[config.mk]
export PLATFORM = ihp-sg13g2
export DESIGN_NAME = fsm_step_controller
export DESIGN_NICKNAME = d
export VERILOG_FILES = /design/src/rtl/fsm_step_controller.sv
export SDC_FILE = /design/constraint.sdc
export NUM_CORES = 1
export LEC_CHECK = 0
export BUFFER_PORTS_ARGS = -buffer_cell sg13g2_buf_1
export CORE_AREA = 24 24 147 150
export DETAILED_ROUTE_END_ITERATION = 7
export DIE_AREA = 0 0 171 174
export PLACE_DENSITY_LB_ADDON = 0.05
export SETUP_SLACK_MARGIN = 0.05
export SLEW_MARGIN = 15
export SYNTH_ARGS = -nofsm -noshare
export SYNTH_HDL_FRONTEND = slang
export SYNTH_SLANG_ARGS = --single-unit
[constraint.sdc]
create_clock -name clk -period 1.93 [get_ports clk]
set_input_delay 0.0965 -clock clk [delete_from_list [all_inputs] [get_ports clk]]
set_output_delay 0.0965 -clock clk [all_outputs]
set_load 0.02 [all_outputs]
[src/rtl/fsm_step_controller.sv]
// -----------------------------------------------------------------------------
// fsm_step_controller
//
// Step sequencer for the sequence-detector FSMs on the board. It produces clean
// one-cycle step pulses, either from a debounced pushbutton (manual mode) or
// from a free-running prescaler (auto-run mode). The data switch is captured
// into w_out on every step, and a wrapping step counter drives the LEDs. Both
// detector FSMs consume step_en/w_out, so they advance in lockstep.
//
// Ports:
//   clk         in   system clock
//   reset       in   asynchronous active-low reset, clears all state
//   btn_step    in   raw step pushbutton, active-high, asynchronous
//   w_in        in   raw data switch, asynchronous
//   run         in   raw mode switch: 1 = auto-run, 0 = manual step
//   cnt_clr     in   raw clear request for step_count
//   step_en     out  one-cycle clock-enable pulse to the detector FSMs
//   w_out       out  detector input, updated on each step and held between steps
//   step_count  out  number of steps issued, mod 2^CNT_W
//   db_state    out  debounce FSM state (00 idle, 01 arm, 10 held, 11 release)
// -----------------------------------------------------------------------------
module fsm_step_controller #(
    parameter int unsigned DB_CYCLES = 1000000,
    parameter int unsigned RUN_DIV   = 50000000,
    parameter int unsigned CNT_W     = 8
) (
    input  logic             clk,
    input  logic             reset,
    input  logic             btn_step,
    input  logic             w_in,
    input  logic             run,
    input  logic             cnt_clr,
    output logic             step_en,
    output logic             w_out,
    output logic [CNT_W-1:0] step_count,
    output logic [1:0]       db_state
);

    localparam int unsigned DCNT_W = $clog2(DB_CYCLES);
    localparam int unsigned PRE_W  = $clog2(RUN_DIV);

    localparam logic [DCNT_W-1:0] DCNT_MAX = DCNT_W'(DB_CYCLES - 1);
    localparam logic [PRE_W-1:0]  PRE_MAX  = PRE_W'(RUN_DIV - 1);

    typedef enum logic [1:0] {
        StIdle = 2'b00,
        StArm  = 2'b01,
        StHeld = 2'b10,
        StRel  = 2'b11
    } db_state_e;

    // -------------------------------------------------------------------------
    // Input synchronizers, bit order {cnt_clr, run, w_in, btn_step}
    // -------------------------------------------------------------------------
    logic [3:0] sync1_d, sync1_q;
    logic [3:0] sync2_d, sync2_q;

    logic b_sync;
    logic w_sync;
    logic r_sync;
    logic c_sync;

    always_comb begin
        sync1_d = {cnt_clr, run, w_in, btn_step};
        sync2_d = sync1_q;
    end

    always_ff @(posedge clk or negedge reset) begin
        if (!reset) begin
            sync1_q <= '0;
            sync2_q <= '0;
        end else begin
            sync1_q <= sync1_d;
            sync2_q <= sync2_d;
        end
    end

    assign b_sync = sync2_q[0];
    assign w_sync = sync2_q[1];
    assign r_sync = sync2_q[2];
    assign c_sync = sync2_q[3];

    // -------------------------------------------------------------------------
    // Debounce FSM: a press is accepted after the button is seen high for the
    // IDLE->ARM edge plus DB_CYCLES counting edges; a release needs the same
    // stable-low run before the FSM returns to IDLE.
    // -------------------------------------------------------------------------
    db_state_e          db_d, db_q;
    logic [DCNT_W-1:0]  dcnt_d, dcnt_q;
    logic               man_req;

    always_comb begin
        db_d    = db_q;
        dcnt_d  = dcnt_q;
        man_req = 1'b0;
        case (db_q)
            StIdle: begin
                if (b_sync) begin
                    db_d   = StArm;
                    dcnt_d = '0;
                end
            end
            StArm: begin
                if (!b_sync) begin
                    db_d = StIdle;
                end else if (dcnt_q == DCNT_MAX) begin
                    db_d    = StHeld;
                    man_req = 1'b1;
                end else begin
                    dcnt_d = dcnt_q + DCNT_W'(1);
                end
            end
            StHeld: begin
                if (!b_sync) begin
                    db_d   = StRel;
                    dcnt_d = '0;
                end
            end
            StRel: begin
                // A bounce during release goes back to HELD without a new step.
                if (b_sync) begin
                    db_d = StHeld;
                end else if (dcnt_q == DCNT_MAX) begin
                    db_d = StIdle;
                end else begin
                    dcnt_d = dcnt_q + DCNT_W'(1);
                end
            end
            default: begin
                db_d = StIdle;
            end
        endcase
    end

    always_ff @(posedge clk or negedge reset) begin
        if (!reset) begin
            db_q   <= StIdle;
            dcnt_q <= '0;
        end else begin
            db_q   <= db_d;
            dcnt_q <= dcnt_d;
        end
    end

    // -------------------------------------------------------------------------
    // Auto-run prescaler: held at zero while not running, so the first auto
    // step lands exactly RUN_DIV cycles after run is seen high.
    // -------------------------------------------------------------------------
    logic [PRE_W-1:0] pre_d, pre_q;
    logic             auto_req;

    always_comb begin
        auto_req = r_sync && (pre_q == PRE_MAX);
        if (!r_sync) begin
            pre_d = '0;
        end else if (pre_q == PRE_MAX) begin
            pre_d = '0;
        end else begin
            pre_d = pre_q + PRE_W'(1);
        end
    end

    always_ff @(posedge clk or negedge reset) begin
        if (!reset) begin
            pre_q <= '0;
        end else begin
            pre_q <= pre_d;
        end
    end

    // -------------------------------------------------------------------------
    // Step issue: mode selects the request source; manual requests are ignored
    // while running even though the debounce FSM keeps tracking the button.
    // -------------------------------------------------------------------------
    logic             step_req;
    logic             step_en_d, step_en_q;
    logic             w_out_d, w_out_q;
    logic [CNT_W-1:0] cnt_d, cnt_q;

    always_comb begin
        step_req  = r_sync ? auto_req : man_req;
        step_en_d = step_req;
        w_out_d   = step_req ? w_sync : w_out_q;
        // Clear wins over a same-cycle increment.
        if (c_sync) begin
            cnt_d = '0;
        end else if (step_req) begin
            cnt_d = cnt_q + CNT_W'(1);
        end else begin
            cnt_d = cnt_q;
        end
    end

    always_ff @(posedge clk or negedge reset) begin
        if (!reset) begin
            step_en_q <= 1'b0;
            w_out_q   <= 1'b0;
            cnt_q     <= '0;
        end else begin
            step_en_q <= step_en_d;
            w_out_q   <= w_out_d;
            cnt_q     <= cnt_d;
        end
    end

    assign step_en    = step_en_q;
    assign w_out      = w_out_q;
    assign step_count = cnt_q;
    assign db_state   = db_q;

endmodule

## Word level (Yosys, flattened, before mapping)

Index checks and enable logic that the tools add are counted.

| operators by class | value |
|---|---|
| add/sub/neg operators | 3 |
| eq/ne operators | 11 |
| reductions and logical operators | 5 |
| muxes and demuxes | 21 |

Operator list:

| operator | count |
|---|---|
| $mux W20 | 5 |
| $pmux W20 S4 | 1 |
| $mux W26 | 2 |
| $add A26 B1 Y26 const B | 1 |
| $eq A26 B26 Y1 const B | 1 |
| $add A20 B1 Y20 const B | 1 |
| $eq A20 B20 Y1 const B | 1 |
| $mux W8 | 2 |
| $mux W2 | 6 |
| $add A8 B1 Y8 const B | 1 |
| $ne A2 B2 Y1 const B | 4 |
| $pmux W2 S4 | 1 |
| $reduce_and A4 Y1 | 2 |
| $ne A3 B3 Y1 const B | 2 |
| $eq A2 B2 Y1 const B | 2 |
| $mux W1 | 4 |
| $eq A2 B1 Y1 const B | 1 |
| $logic_not A2 Y1 | 1 |
| $reduce_bool A2 Y1 | 1 |
| $logic_and A1 B1 Y1 | 1 |

| word-level totals | value |
|---|---|
| bits of input ports | 6 |
| bits in registers | 66 |

## Longest topological paths before layout

Gate-level depths: netlist (run 1).

| logic depth | value |
|---|---|
| depth in word-level cells | 7 |
| depth in mapped cells | 6 |

## Least setup slack after synthesis (run 1)

No wires, ideal clock.

| timing path | value |
|---|---|
| path kind | register -> register |
| from | register dcnt_q[0] |
| to | register dcnt_q[16] |
| required time | 1.808 ns |
| path slack | 0.718 ns |
| setup time | 0.122 ns |
| cell stages (with the launch flop) | 6 |
| arrival time | 1.090 ns |
| path buffers | 0 |
| path through | dfrbpq_1 -> nand4_1 -> nor4_2 -> nand3_1 -> nor3_1 -> mux2_1 |

| on the way | value |
|---|---|
| cells in the longest elaborated chain, start to end | 4 |

Ends and longest elaborated chain:

| what | RTL line | text |
|---|---|---|
| start: declaration | 89 | `logic [DCNT_W-1:0] dcnt_d, dcnt_q;` |
| start signal: assignment | 141 | `dcnt_q <= dcnt_d;` |
| $add A20 B1 Y20 or $eq A20 B20 Y1 (tied branches) | - |  |
| $mux W20 * | 106, 123 |  |
| $mux W20 (on tied branches) | 121, 104 |  |
| $pmux W20 S4 * | 96 | `case (db_q)` |

Mark *: on every way between the ends. The rest lies on a longest branch, timed or not. The select of a mux whose other input is x is not followed.
A chain may end at the register's enable or synchronous reset.

## Worst setup path in the final report (run 1)

| timing path | value |
|---|---|
| from | register pre_q[13] |
| to | register cnt_q[1], in the netlist step_count[1] |

| on the way | value |
|---|---|
| cells in the longest elaborated chain, start to end | 4 |

Ends and longest elaborated chain:

| what | RTL line | text |
|---|---|---|
| start: declaration | 149 | `logic [PRE_W-1:0] pre_d, pre_q;` |
| start signal: assignment | 167 | `pre_q <= pre_d;` |
| $eq A26 B26 Y1 | 153 | `auto_req = r_sync && (pre_q == PRE_MAX);` |
| $logic_and A1 B1 Y1 | 153 |  |
| $mux W1 | 181 | `step_req = r_sync ? auto_req : man_req;` |
| $reduce_bool A2 Y1 (no source line) | - |  |
| end signal: assignment | 202 | `cnt_q <= cnt_d;` |
| end: declaration | 178 | `logic [CNT_W-1:0] cnt_d, cnt_q;` |

Every way passes these cells.

==> metrics, run 1 <==
clock group share of total power 0.347; total DRC errors in the routed layout 0; static leakage ~540 nW; setup repair after global routing missed its margin false; final period demand of the worst path roughly 1.4 ns; proportion of synthesized chip area in sequential cells 0.548; overall die area 29800 um2; Reg2Reg Setup Slack between 0.4 and 0.5 ns; start point of the critical path pre_q[13]$_DFF_PN0_; Pre-Repair DR Iteration Count 4; Final period util 0.751; proportion of total power due to net switching 0.154; Final HPWL DP 6620 um; FF-to-FF Start pre_q[13]$_DFF_PN0_; TritonCTS clock tree done; Final Hold Slack 0.0436 ns; Internal around 0.0026 W; number of cells produced by synthesis 330; commonest non-fill, non-tap cell in the layout dfrbpq_1; # IOs 18; maximum resistive drop on vdd 6.20 mV; row count 32; crit path launch type register; power density normalized to cell area 454 nW/um2; WL/cell around 23 um; share of layout cells above drive strength 1 0.0533; top cell type by total area after synthesis dfrbpq_1; dominant cells by area after synthesis dfrbpq_1, nor2_1, mux2_1, xnor2_1, nand4_1; final design instance area without fill between 6000 and 7000 um2; Syn-to-layout area delta 12.6%; Synth Area per Inst 17.9 um2; maximum level of the CTS H-tree 4; commonest cells after routing, fill and taps aside dfrbpq_1, nor2_1, buf_1; failing checks fanout limit; final setup violation count 0; endpoint of the worst-slack reg-to-reg timing path step_count[1]$_DFFE_PN0P_; number of global-route vias before repair 2514; total power consumption of the routed design approximately 0.0030 W; Reg area 3230 um2; proportion of power drawn by flip-flops and latches 0.627; antenna violations before repair 0; Final ANT Viol Nets 0; result of the run finished with violations; number of nets in the synthesized netlist 336; Slew Limit Headroom 0.854; PortBufs 17; number of gates given a new drive strength after cts 0; instance area at placement between 6000 and 7000 um2; total vias in the final route around 2400; pins over their fanout limit 1; library cell used as clock root buffer buf_4; kind of critical path register to register; number of hold violations in the final report 0; floorplan die width 171 um; register bit total from synthesis 66; Final Skew 0.00561 ns; setup total negative slack 0 ns; Synth top area share 0.548; total area of multi-input combinational cells roughly 2500 um2; number of CTS-inserted buffers 17; clock transition time at the flip-flop clock pins of the worst setup and hold paths 0.03 ns; ratio of routed vias to standard cells 6.03; initial standard-cell utilization of the core 0.397; CP Max Fanout 8; FMAX 690 MHz; count of final max-slew check failures 0; antenna cell count 0; Total Routed Length 9080 um; wire length of the first global-routing pass 15000 um; Final Net Count 388; worst setup path endpoint step_count[1]$_DFFE_PN0P_; unique cell type count in the Yosys netlist 27; dominant register cell in the synthesized netlist dfrbpq_1; Max-Cap Viols 0; type of the most critical hold path input pin to async pin; clock latency at the later pin of the worst-skew pair roughly 0.33 ns; switching power summed over all nets 0.000465 W; clock tree sinks 66; die height around 170 um; global-route usage over all layers 0.0437; overall overflow remaining after global route 0; deepest clock path buffer count 2; number of well taps 0; slew at the pin with the worst max-slew slack between 0.3 and 0.4 ns; Post-CTS Setup Repair Bufs 0; Comb power frac 0.026; number of placed instances with taps included 359; maximum number of pins on one net before global-route repair 17; floorplan core area 14900 um2; final cell count without fillers 394; number of filler cells placed in the layout 903; required time of the worst setup path 2.14 ns; count of cells along the worst register-to-register path 6; warning count from the yosys run 1; crit end category register; worst endpoint data arrival time 1.66 ns; placer's final routability congestion estimate 0.471; post-synthesis instance area slightly below 6000 um2; Iter 0 DRT Violations 93
==> metal layers <==
layer	share of wire	global-route usage	vias to the layer above	routed length (um)
Metal5	0	0	-	0
Metal1	-	-	1293	-
Metal3	0.48	0.0739	14	4360
Metal4	0.0054	0	0	49
Metal2	0.51	0.104	1069	4680
==> worst min path at each step <==
stage	startpoint	end	depth (start not counted)
final	reset	dcnt_q[2]$_DFFE_PN0P_	1
after global routing	reset	dcnt_q[2]$_DFFE_PN0P_	1
after CTS	reset	dcnt_q[2]$_DFFE_PN0P_	1
after detailed placement	btn_step	sync1_q[0]$_DFF_PN0_	1
after global placement	btn_step	sync1_q[0]$_DFF_PN0_	1
after floorplan	btn_step	sync1_q[0]$_DFF_PN0_	0
==> critical path, stage by stage, from the launching register on <==
cell and delay [ns]:
dfrbpq_1 0.22, nand3_1 0.18, nor4_1 0.23, nand4_1 0.21
buf_1 0.18, a21oi_1 0.13, mux2_1 0.18
==> timing repair <==
item / in CTS / in global routing
endpoints found under the hold margin: 4 / 0
setup endpoints to repair: 0 / 0
hold buffers: 4 / 0
==> logic make-up (layout without fill, tap and decap cells) <==
logic type | after synthesis | in the layout | synth area share
mux | 16 | 16 | 0.0492
xor+xnor | 32 | 32 | 0.0787
compound gates | 16 | 16 | 0.0261
buf+inv | 28 | 92 | 0.0301
flops | 66 | 66 | 0.548
simple gates | 172 | 172 | 0.268
==> cells in the mapped netlist (3+ instances only) <==
cell      instances
dfrbpq_1         66
nor2_1           41
nand2_1          21
xnor2_1          20
nand3_1          17
nand4_1          17
and2_1           16
inv_1            16
mux2_1           16
nor3_1           16
nor2b_1          14
xor2_1           12
buf_1            10
a21oi_1           9
nor4_1            6
and3_1            5
and4_1            5
nand2b_1          5
o21ai_1           5
or4_1             3
==> sequential cells by signal, indices dropped and copies added (netlist names) <==
| signal | count |
|---|---|
| step_en | 1 |
| pre_q | 26 |
| w_out | 1 |
| step_count | 8 |
| sync1_q | 4 |
| sync2_q | 4 |
| dcnt_q | 20 |
| db_state | 2 |
==> final cells by class <==
class	count	share of cell area
flip-flops and latches	66	0.486
multi-input cells	236	0.375
clock buffers	17	0.0590
repair buffers	45	0.0551
inverters	16	0.0131
clock inverters	14	0.0115
==> stage by stage <==
stage | setup WS [ns] | utilization
6_report | 0.481 | 0.447
5_1_grt | 0.341 | 0.447
4_1_cts | 0.464 | 0.447
3_5_place_dp | 0.460 | 0.411
3_3_place_gp | 0.498 | 0.411
2_1_floorplan | 0.718 | -
==> power groups by stage <==
stage               Combinational [W]  Sequential (W)  Clock [W]
global route                0.0000890         0.00190    0.00113
global placement            0.0000746         0.00191          0
finish                      0.0000779         0.00189    0.00105
CTS                         0.0000807         0.00189    0.00107
detailed placement          0.0000741         0.00191          0
floorplan                   0.0000393         0.00191          0
Note: power is estimated with default switching activity, not from simulation.
==> inputs of run 2 (changes only) <==
- ABC_AREA: not set -> 1
- CORE_AREA: 24 24 147 150 -> 24 24 142 145
- DIE_AREA: 0 0 171 174 -> 0 0 166 169
- clock period: 1.93 -> 1.3 ns (I/O delays scaled with it)
==> run 2 against run 1 <==
Against the previous run: highest routed layer unchanged; core utilization up 12 points; clock skew about the same; largest cell class unchanged; flip-flop and latch count unchanged; critical endpoint is now dcnt_q[0]$_DFFE_PN0P_; cell count up 38%; the run ends with fanout limit, setup timing unresolved.
==> metrics, run 2 <==
CP Max Fanout 2 (-6); highest cell delay on the worst timing path 0.19 ns (-0.04 ns); overall overflow remaining after global route 0 (unchanged); proportion of synthesized chip area in sequential cells 0.596 (+0.0482); floorplan die width 166 um (-2.9%); number of well taps 0 (unchanged); fin util 0.567 (+0.120); Reg with most FFs pre_q; number of cells produced by synthesis 335 (+1.5%); FF-to-FF Start dcnt_q[0]$_DFFE_PN0P_; pins over their fanout limit 1 (unchanged); Metal2 GRT Util 0.121 (+0.0171); row count 31 (-3.1%); Iter 0 DRT Violations 123 (+32%); cell-by-cell trace of the critical path buf_1 > buf_1 > buf_1 > buf_1 > buf_1 > buf_1 > buf_1 > buf_1 > buf_1 > buf_1 > buf_1 > buf_1 > buf_1 > buf_1 > buf_1 > inv_2 > nor2_2 > buf_1 > a21oi_2; Critical Path Most Common Cell buf_1; TritonCTS clock tree done; number of filler cells placed in the layout 768 (-15%); GR Metal4 Demand/Resource 0 (unchanged); top cell type by total area after synthesis dfrbpq_1; Final HPWL DP 7030 um (+6.1%); die height 169 um (-2.9%); ratio of routed vias to standard cells 5.14 (-15%); number of nets in the synthesized netlist 341 (+1.5%); static leakage 417 nW (-23%); number of flip-flops in the largest register 26 (unchanged); final design instance area without fill 7810 um2 (+18%); total vias in the final route 2803 (+18%); instance area at placement 6350 um2 (+3.9%); antenna violations before repair 0 (unchanged); clock latency at the later pin of the worst-skew pair 0.33 ns (about the same); clock transition time at the flip-flop clock pins of the worst setup and hold paths 0.03 ns (about the same); final period demand of the worst path 1.57 ns (+0.118 ns); Synth top area share 0.596 (+0.0482); Pre-Repair DR Iteration Count 4 (unchanged); floorplan core area 13800 um2 (-7.3%); PortBufs 17 (unchanged); Total Routed Length 10400 um (+15%); slew at the pin with the worst max-slew slack 0.262 ns (-0.103 ns); number of global-route vias before repair 2868 (+14%); wire length of the first global-routing pass 16400 um (+9.0%); deepest clock path buffer count 2 (unchanged); commonest non-fill, non-tap cell in the layout buf_1; global route hottest layer Metal2; type of the most critical hold path input pin to async pin; maximum level of the CTS H-tree 4 (unchanged); result of the run finished with violations; commonest cells after routing, fill and taps aside buf_1, dfrbpq_1, inv_1; clock tree sinks 66 (unchanged); Max-Cap Viols 0 (unchanged); most common library cells after synthesis dfrbpq_1, inv_1, nor2_1, nor3_1, nand2_1; required time of the worst setup path 1.51 ns (-0.63 ns); final cell count without fillers 545 (+38%); maximum resistive drop on vdd 11.7 mV (+88%); warning count from the yosys run 1 (unchanged); placer's final routability congestion estimate 0.466 (-0.87%); total DRC errors in the routed layout 0 (unchanged); dominant register cell in the synthesized netlist dfrbpq_1; register bit total from synthesis 66 (unchanged); Final Skew 0.00545 ns (-0.000167 ns); buffer and inverter count on the worst path 17 (+16); global-route usage over all layers 0.0503 (+0.00663); number of hold violations in the final report 0 (unchanged); number of CTS-inserted buffers 17 (unchanged); family with the most delay on the worst path buffers and inverters; Slew Limit Headroom 0.895 (+0.0409); Syn-to-layout area delta 44.0%; final setup violation count 45 (+45); Final period util 1.21 (+0.455); initial standard-cell utilization of the core 0.394 (-0.00341); Final ANT Viol Nets 0 (unchanged); failing checks fanout limit, setup timing; count of final max-slew check failures 0 (unchanged); unique cell type count in the Yosys netlist 24 (-11%); Reg2Reg Setup Slack -0.27 ns (-0.75 ns); # IOs 18 (unchanged); GRT Metal3 Usage 0.0847 (+0.0108); cell with the most instances after synthesis dfrbpq_1; WL/cell 19.1 um (-17%); crit path launch type register; kind of critical path register to register; antenna cell count 0 (unchanged); setup repair after global routing missed its margin true; placement-stage worst setup slack -0.222 ns (-0.681 ns); share of layout cells above drive strength 1 0.239 (+0.185); worst endpoint data arrival time 1.78 ns (+0.12 ns); critical-path cell with the highest stage delay dfrbpq_2; maximum number of pins on one net before global-route repair 17 (unchanged); library cell used as clock root buffer buf_4; number of placed instances with taps included 451 (+26%); Synth Area per Inst 16.2 um2 (-9.5%); post-synthesis instance area 5430 um2 (-8.1%); power density normalized to cell area 722 nW/um2 (+59%); overall die area 28100 um2 (-5.7%); dominant cells by area after synthesis dfrbpq_1, nor2_1, nor3_1, inv_1, nand2_1; start point of the critical path dcnt_q[0]$_DFFE_PN0P_; crit end category register; Final Net Count 538 (+39%); final worst-path setup slack -0.267 ns (-0.748 ns); FMAX 638 MHz (-7.5%)
==> run 2: changes by cell type after synthesis, moves of 9 or more <==
cell	previous run	this run
inv_1	16	55
and2_1	16	4
nor3_1	16	37
o21ai_1	5	15
mux2_1	16	2
nand2_1	21	32
xnor2_1	20	1
nand4_1	17	8
xor2_1	12	0
nor2_1	41	55
==> run 2: metrics by stage <==
| step | hold WS [ns] | power [W] | TNS (ns) |
|---|---|---|---|
| 6_report | 0.0848 | 0.00564 | -6.22 |
| 3_3_place_gp | 0.151 | 0.00352 | -2.53 |
| 3_5_place_dp | 0.151 | 0.00353 | -3.08 |
| 2_1_floorplan | 0.0972 | 0.00324 | -2.77 |
| 5_1_grt | 0.0830 | 0.00588 | -12.16 |
| 4_1_cts | 0.0757 | 0.00531 | -3.38 |
==> run 2: cell families (layout without fill, tap and decap cells) <==
group | Yosys count | after routing | share of synthesized area
AOI/OAI and AO/OA | 34 | 34 | 0.0575
xor gates and xnor gates | 1 | 1 | 0.00267
buffers and inverters | 57 | 267 | 0.0578
DFF | 66 | 66 | 0.596
muxes | 2 | 2 | 0.00669
and+or+nand+nor | 175 | 175 | 0.280
==> run 2: power breakdown <==
part / switching (W) / internal (W)
registers: 0.0000404 / 0.00289
logic: 0.000545 / 0.000590
clock network: 0.000608 / 0.000967
==> run 2: area by class of cell <==
class / count / area [um2] / share of cell area
clock inverters: 14 / 76.2 / 0.00975
flip-flops and latches: 66 / 3240 / 0.415
clock buffers: 18 / 399 / 0.0511
repair buffers: 180 / 1560 / 0.200
multi-input cells: 212 / 2220 / 0.284
inverters: 55 / 321 / 0.0411
==> run 2: path summary, 6_finish.rpt <==
kind / end / cells after the start
worst min register to register: sync2_q[2]$_DFF_PN0_ / 0
worst max register to register: dcnt_q[0]$_DFFE_PN0P_ / 19
worst min-delay path: dcnt_q[17]$_DFFE_PN0P_ / 2
worst max-delay path: dcnt_q[0]$_DFFE_PN0P_ / 19
max in group asynchronous: pre_q[9]$_DFF_PN0_ / 3
min in group clk: sync1_q[1]$_DFF_PN0_ / 2
==> run 2: what timing repair did <==
item / CTS / global route
setup buffers: 16 / 53
hold buffers: 4 / 0
setup endpoints to repair: 45 / 49
pin swaps: 14 / 35
endpoints found under the hold margin: 4 / 0
resized for setup: 38 / 59
==> run 2: per-layer routing <==
layer / share of wire / up-vias / wire (um)
Metal1: - / 1565 / -
Metal2: 0.55 / 1211 / 5700
Metal3: 0.44 / 27 / 4580
Metal4: 0.013 / 0 / 138
Metal5: 0 / - / 0
==> run 2: worst register-to-register path: cells and delay by family (launching register included) <==
kind                   cells  stage delay [ns]
buffers and inverters     17             1.16
DFF                        1             0.19
and+or+nand+nor            1             0.07
AOI/OAI and AO/OA          1             0.03
==> inputs of run 3 (changes only) <==
- SKIP_LAST_GASP: not set -> 1
==> run 3 against run 2 <==
Against the previous run: the run still ends with fanout limit, setup timing unresolved; maximum frequency is essentially flat; power is 0.19% higher; worst setup slack got worse by 0.00057 ns; non-clock buffer count grew 3; clock power is essentially flat; highest routed layer unchanged.
==> metrics, run 3 (synthesized netlist as in run 2, its figures left out) <==
setup repair after global routing missed its margin true; Final Skew 0.00630 ns (+0.000851 ns); kind of critical path register to register; crit end category register; Final HPWL DP 7030 um (unchanged); commonest non-fill, non-tap cell in the layout buf_1; maximum level of the CTS H-tree 4 (unchanged); Reg with most FFs pre_q; deepest clock path buffer count 2 (unchanged); crit path launch type register; Final ANT Viol Nets 0 (unchanged); number of well taps 0 (unchanged); Critical Path Most Common Cell buf_1; pins over their fanout limit 1 (unchanged); overall die area 28100 um2 (unchanged); antenna cell count 0 (unchanged); Iter 0 DRT Violations 107 (-13%); power density normalized to cell area 722 nW/um2 (about the same); final setup violation count 45 (unchanged); count of final max-slew check failures 0 (unchanged); total vias in the final route 2821 (+0.64%); Pre-Repair DR Iteration Count 4 (unchanged); highest cell delay on the worst timing path 0.19 ns (about the same); number of global-route vias before repair 2867 (-0.035%); number of hold violations in the final report 0 (unchanged); ratio of routed vias to standard cells 5.15 (about the same); final worst-path setup slack -0.268 ns (-0.000568 ns); final period demand of the worst path 1.57 ns (+0.000568 ns); share of layout cells above drive strength 1 0.235 (-0.00313); number of CTS-inserted buffers 17 (unchanged); antenna violations before repair 0 (unchanged); clock transition time at the flip-flop clock pins of the worst setup and hold paths 0.03 ns (about the same); critical-path cell with the highest stage delay dfrbpq_2; buffer and inverter count on the worst path 17 (unchanged); FMAX 638 MHz (about the same); Slew Limit Headroom 0.900 (+0.00500); total area of multi-input combinational cells 2210 um2 (-0.33%); Reg2Reg Setup Slack -0.27 ns (about the same); global-route usage over all layers 0.0504 (about the same); overall overflow remaining after global route 0 (unchanged); number of flip-flops in the largest register 26 (unchanged); slew at the pin with the worst max-slew slack 0.250 ns (-0.0125 ns); commonest cells after routing, fill and taps aside buf_1, dfrbpq_1, inv_1; floorplan die width 166 um (unchanged); clock latency at the later pin of the worst-skew pair 0.33 ns (about the same); number of filler cells placed in the layout 772 (+0.52%); failing checks fanout limit, setup timing; cell-by-cell trace of the critical path buf_1 > buf_1 > buf_1 > buf_1 > buf_1 > buf_1 > buf_1 > buf_1 > buf_1 > buf_1 > buf_1 > buf_1 > buf_1 > buf_1 > buf_1 > inv_2 > nor2_2 > buf_1 > a21oi_2; maximum number of pins on one net before global-route repair 17 (unchanged); TritonCTS clock tree done; row count 31 (unchanged); static leakage 414 nW (-0.57%); type of the most critical hold path input pin to async pin; worst endpoint data arrival time 1.78 ns (about the same); CP Max Fanout 2 (unchanged); floorplan core area 13800 um2 (unchanged); result of the run finished with violations; placement-stage worst setup slack -0.222 ns (unchanged); Reg area 3240 um2 (unchanged); Max-Cap Viols 0 (unchanged); PortBufs 17 (unchanged); die height 169 um (unchanged); wire length of the first global-routing pass 16400 um (about the same); Syn-to-layout area delta 44.3%; placer's final routability congestion estimate 0.466 (unchanged); total power consumption of the routed design 0.00565 W (+0.19%); # IOs 18 (unchanged); WL/cell 19.1 um (about the same); library cell used as clock root buffer buf_4; clock tree sinks 66 (unchanged); maximum resistive drop on vdd 11.5 mV (-1.4%); initial standard-cell utilization of the core 0.394 (unchanged); total DRC errors in the routed layout 0 (unchanged); Final Net Count 541 (+0.56%); Total Routed Length 10500 um (+0.63%); required time of the worst setup path 1.51 ns (about the same); family with the most delay on the worst path buffers and inverters; Final period util 1.21 (about the same)
[run 3: cell count changes in the layout (fill, tap and decap cells not counted), sizes merged]
cell | before | now
buf | 194 | 197
[run 3: routing by layer]
layer	vias to the layer above	wire length (um)	track usage
Metal1	1570	-	-
Metal4	0	263	0
Metal3	38	4620	0.0847
Metal5	-	0	0
Metal2	1213	5600	0.121
[run 3: final timing paths]
kind,startpoint,to,cells past startpoint
min in group clk,w_in,sync1_q[1]$_DFF_PN0_,2
max in group asynchronous,reset,pre_q[9]$_DFF_PN0_,3
min reg2reg,sync1_q[2]$_DFF_PN0_,sync2_q[2]$_DFF_PN0_,0
max,dcnt_q[0]$_DFFE_PN0P_,dcnt_q[0]$_DFFE_PN0P_,19
min,reset,dcnt_q[17]$_DFFE_PN0P_,2
max reg2reg,dcnt_q[0]$_DFFE_PN0P_,dcnt_q[0]$_DFFE_PN0P_,19
[run 3: area by class of cell]
class                   count  area share
clock inverters            14     0.00973
flip-flops and latches     66       0.414
inverters                  55      0.0415
clock buffers              18      0.0510
multi-input cells         212       0.282
repair buffers            183       0.202
[run 3: metrics by stage]
| step | util | TNS [ns] | cells | hold slack [ns] | cell area, um2 |
|---|---|---|---|---|---|
| after floorplan | - | -2.77 | 335 | 0.0972 | 5500 |
| after global routing | 0.568 | -12.77 | 548 | 0.0830 | 7830 |
| after detailed placement | 0.461 | -3.08 | 451 | 0.151 | 6350 |
| final | 0.568 | -6.41 | 548 | 0.0873 | 7830 |
| after CTS | 0.519 | -3.43 | 501 | 0.0757 | 7160 |
| after global placement | 0.461 | -2.53 | 451 | 0.151 | 6350 |
[run 3: power breakdown]
| group | total (W) | internal [W] | switching (W) |
|---|---|---|---|
| sequential | 0.00293 | 0.00289 | 0.0000422 |
| combinational | 0.00114 | 0.000599 | 0.000545 |
| clock | 0.00158 | 0.000967 | 0.000608 |
[run 3: repair_timing]
action                                  in CTS  in global routing
pin swaps                                   14                 36
endpoints found under the setup margin      45                 49
gates resized for setup                     35                 63
hold endpoints to repair                     4                  0
cloned                                       0                  0
setup buffers                               16                 53
hold buffers                                 4                  0
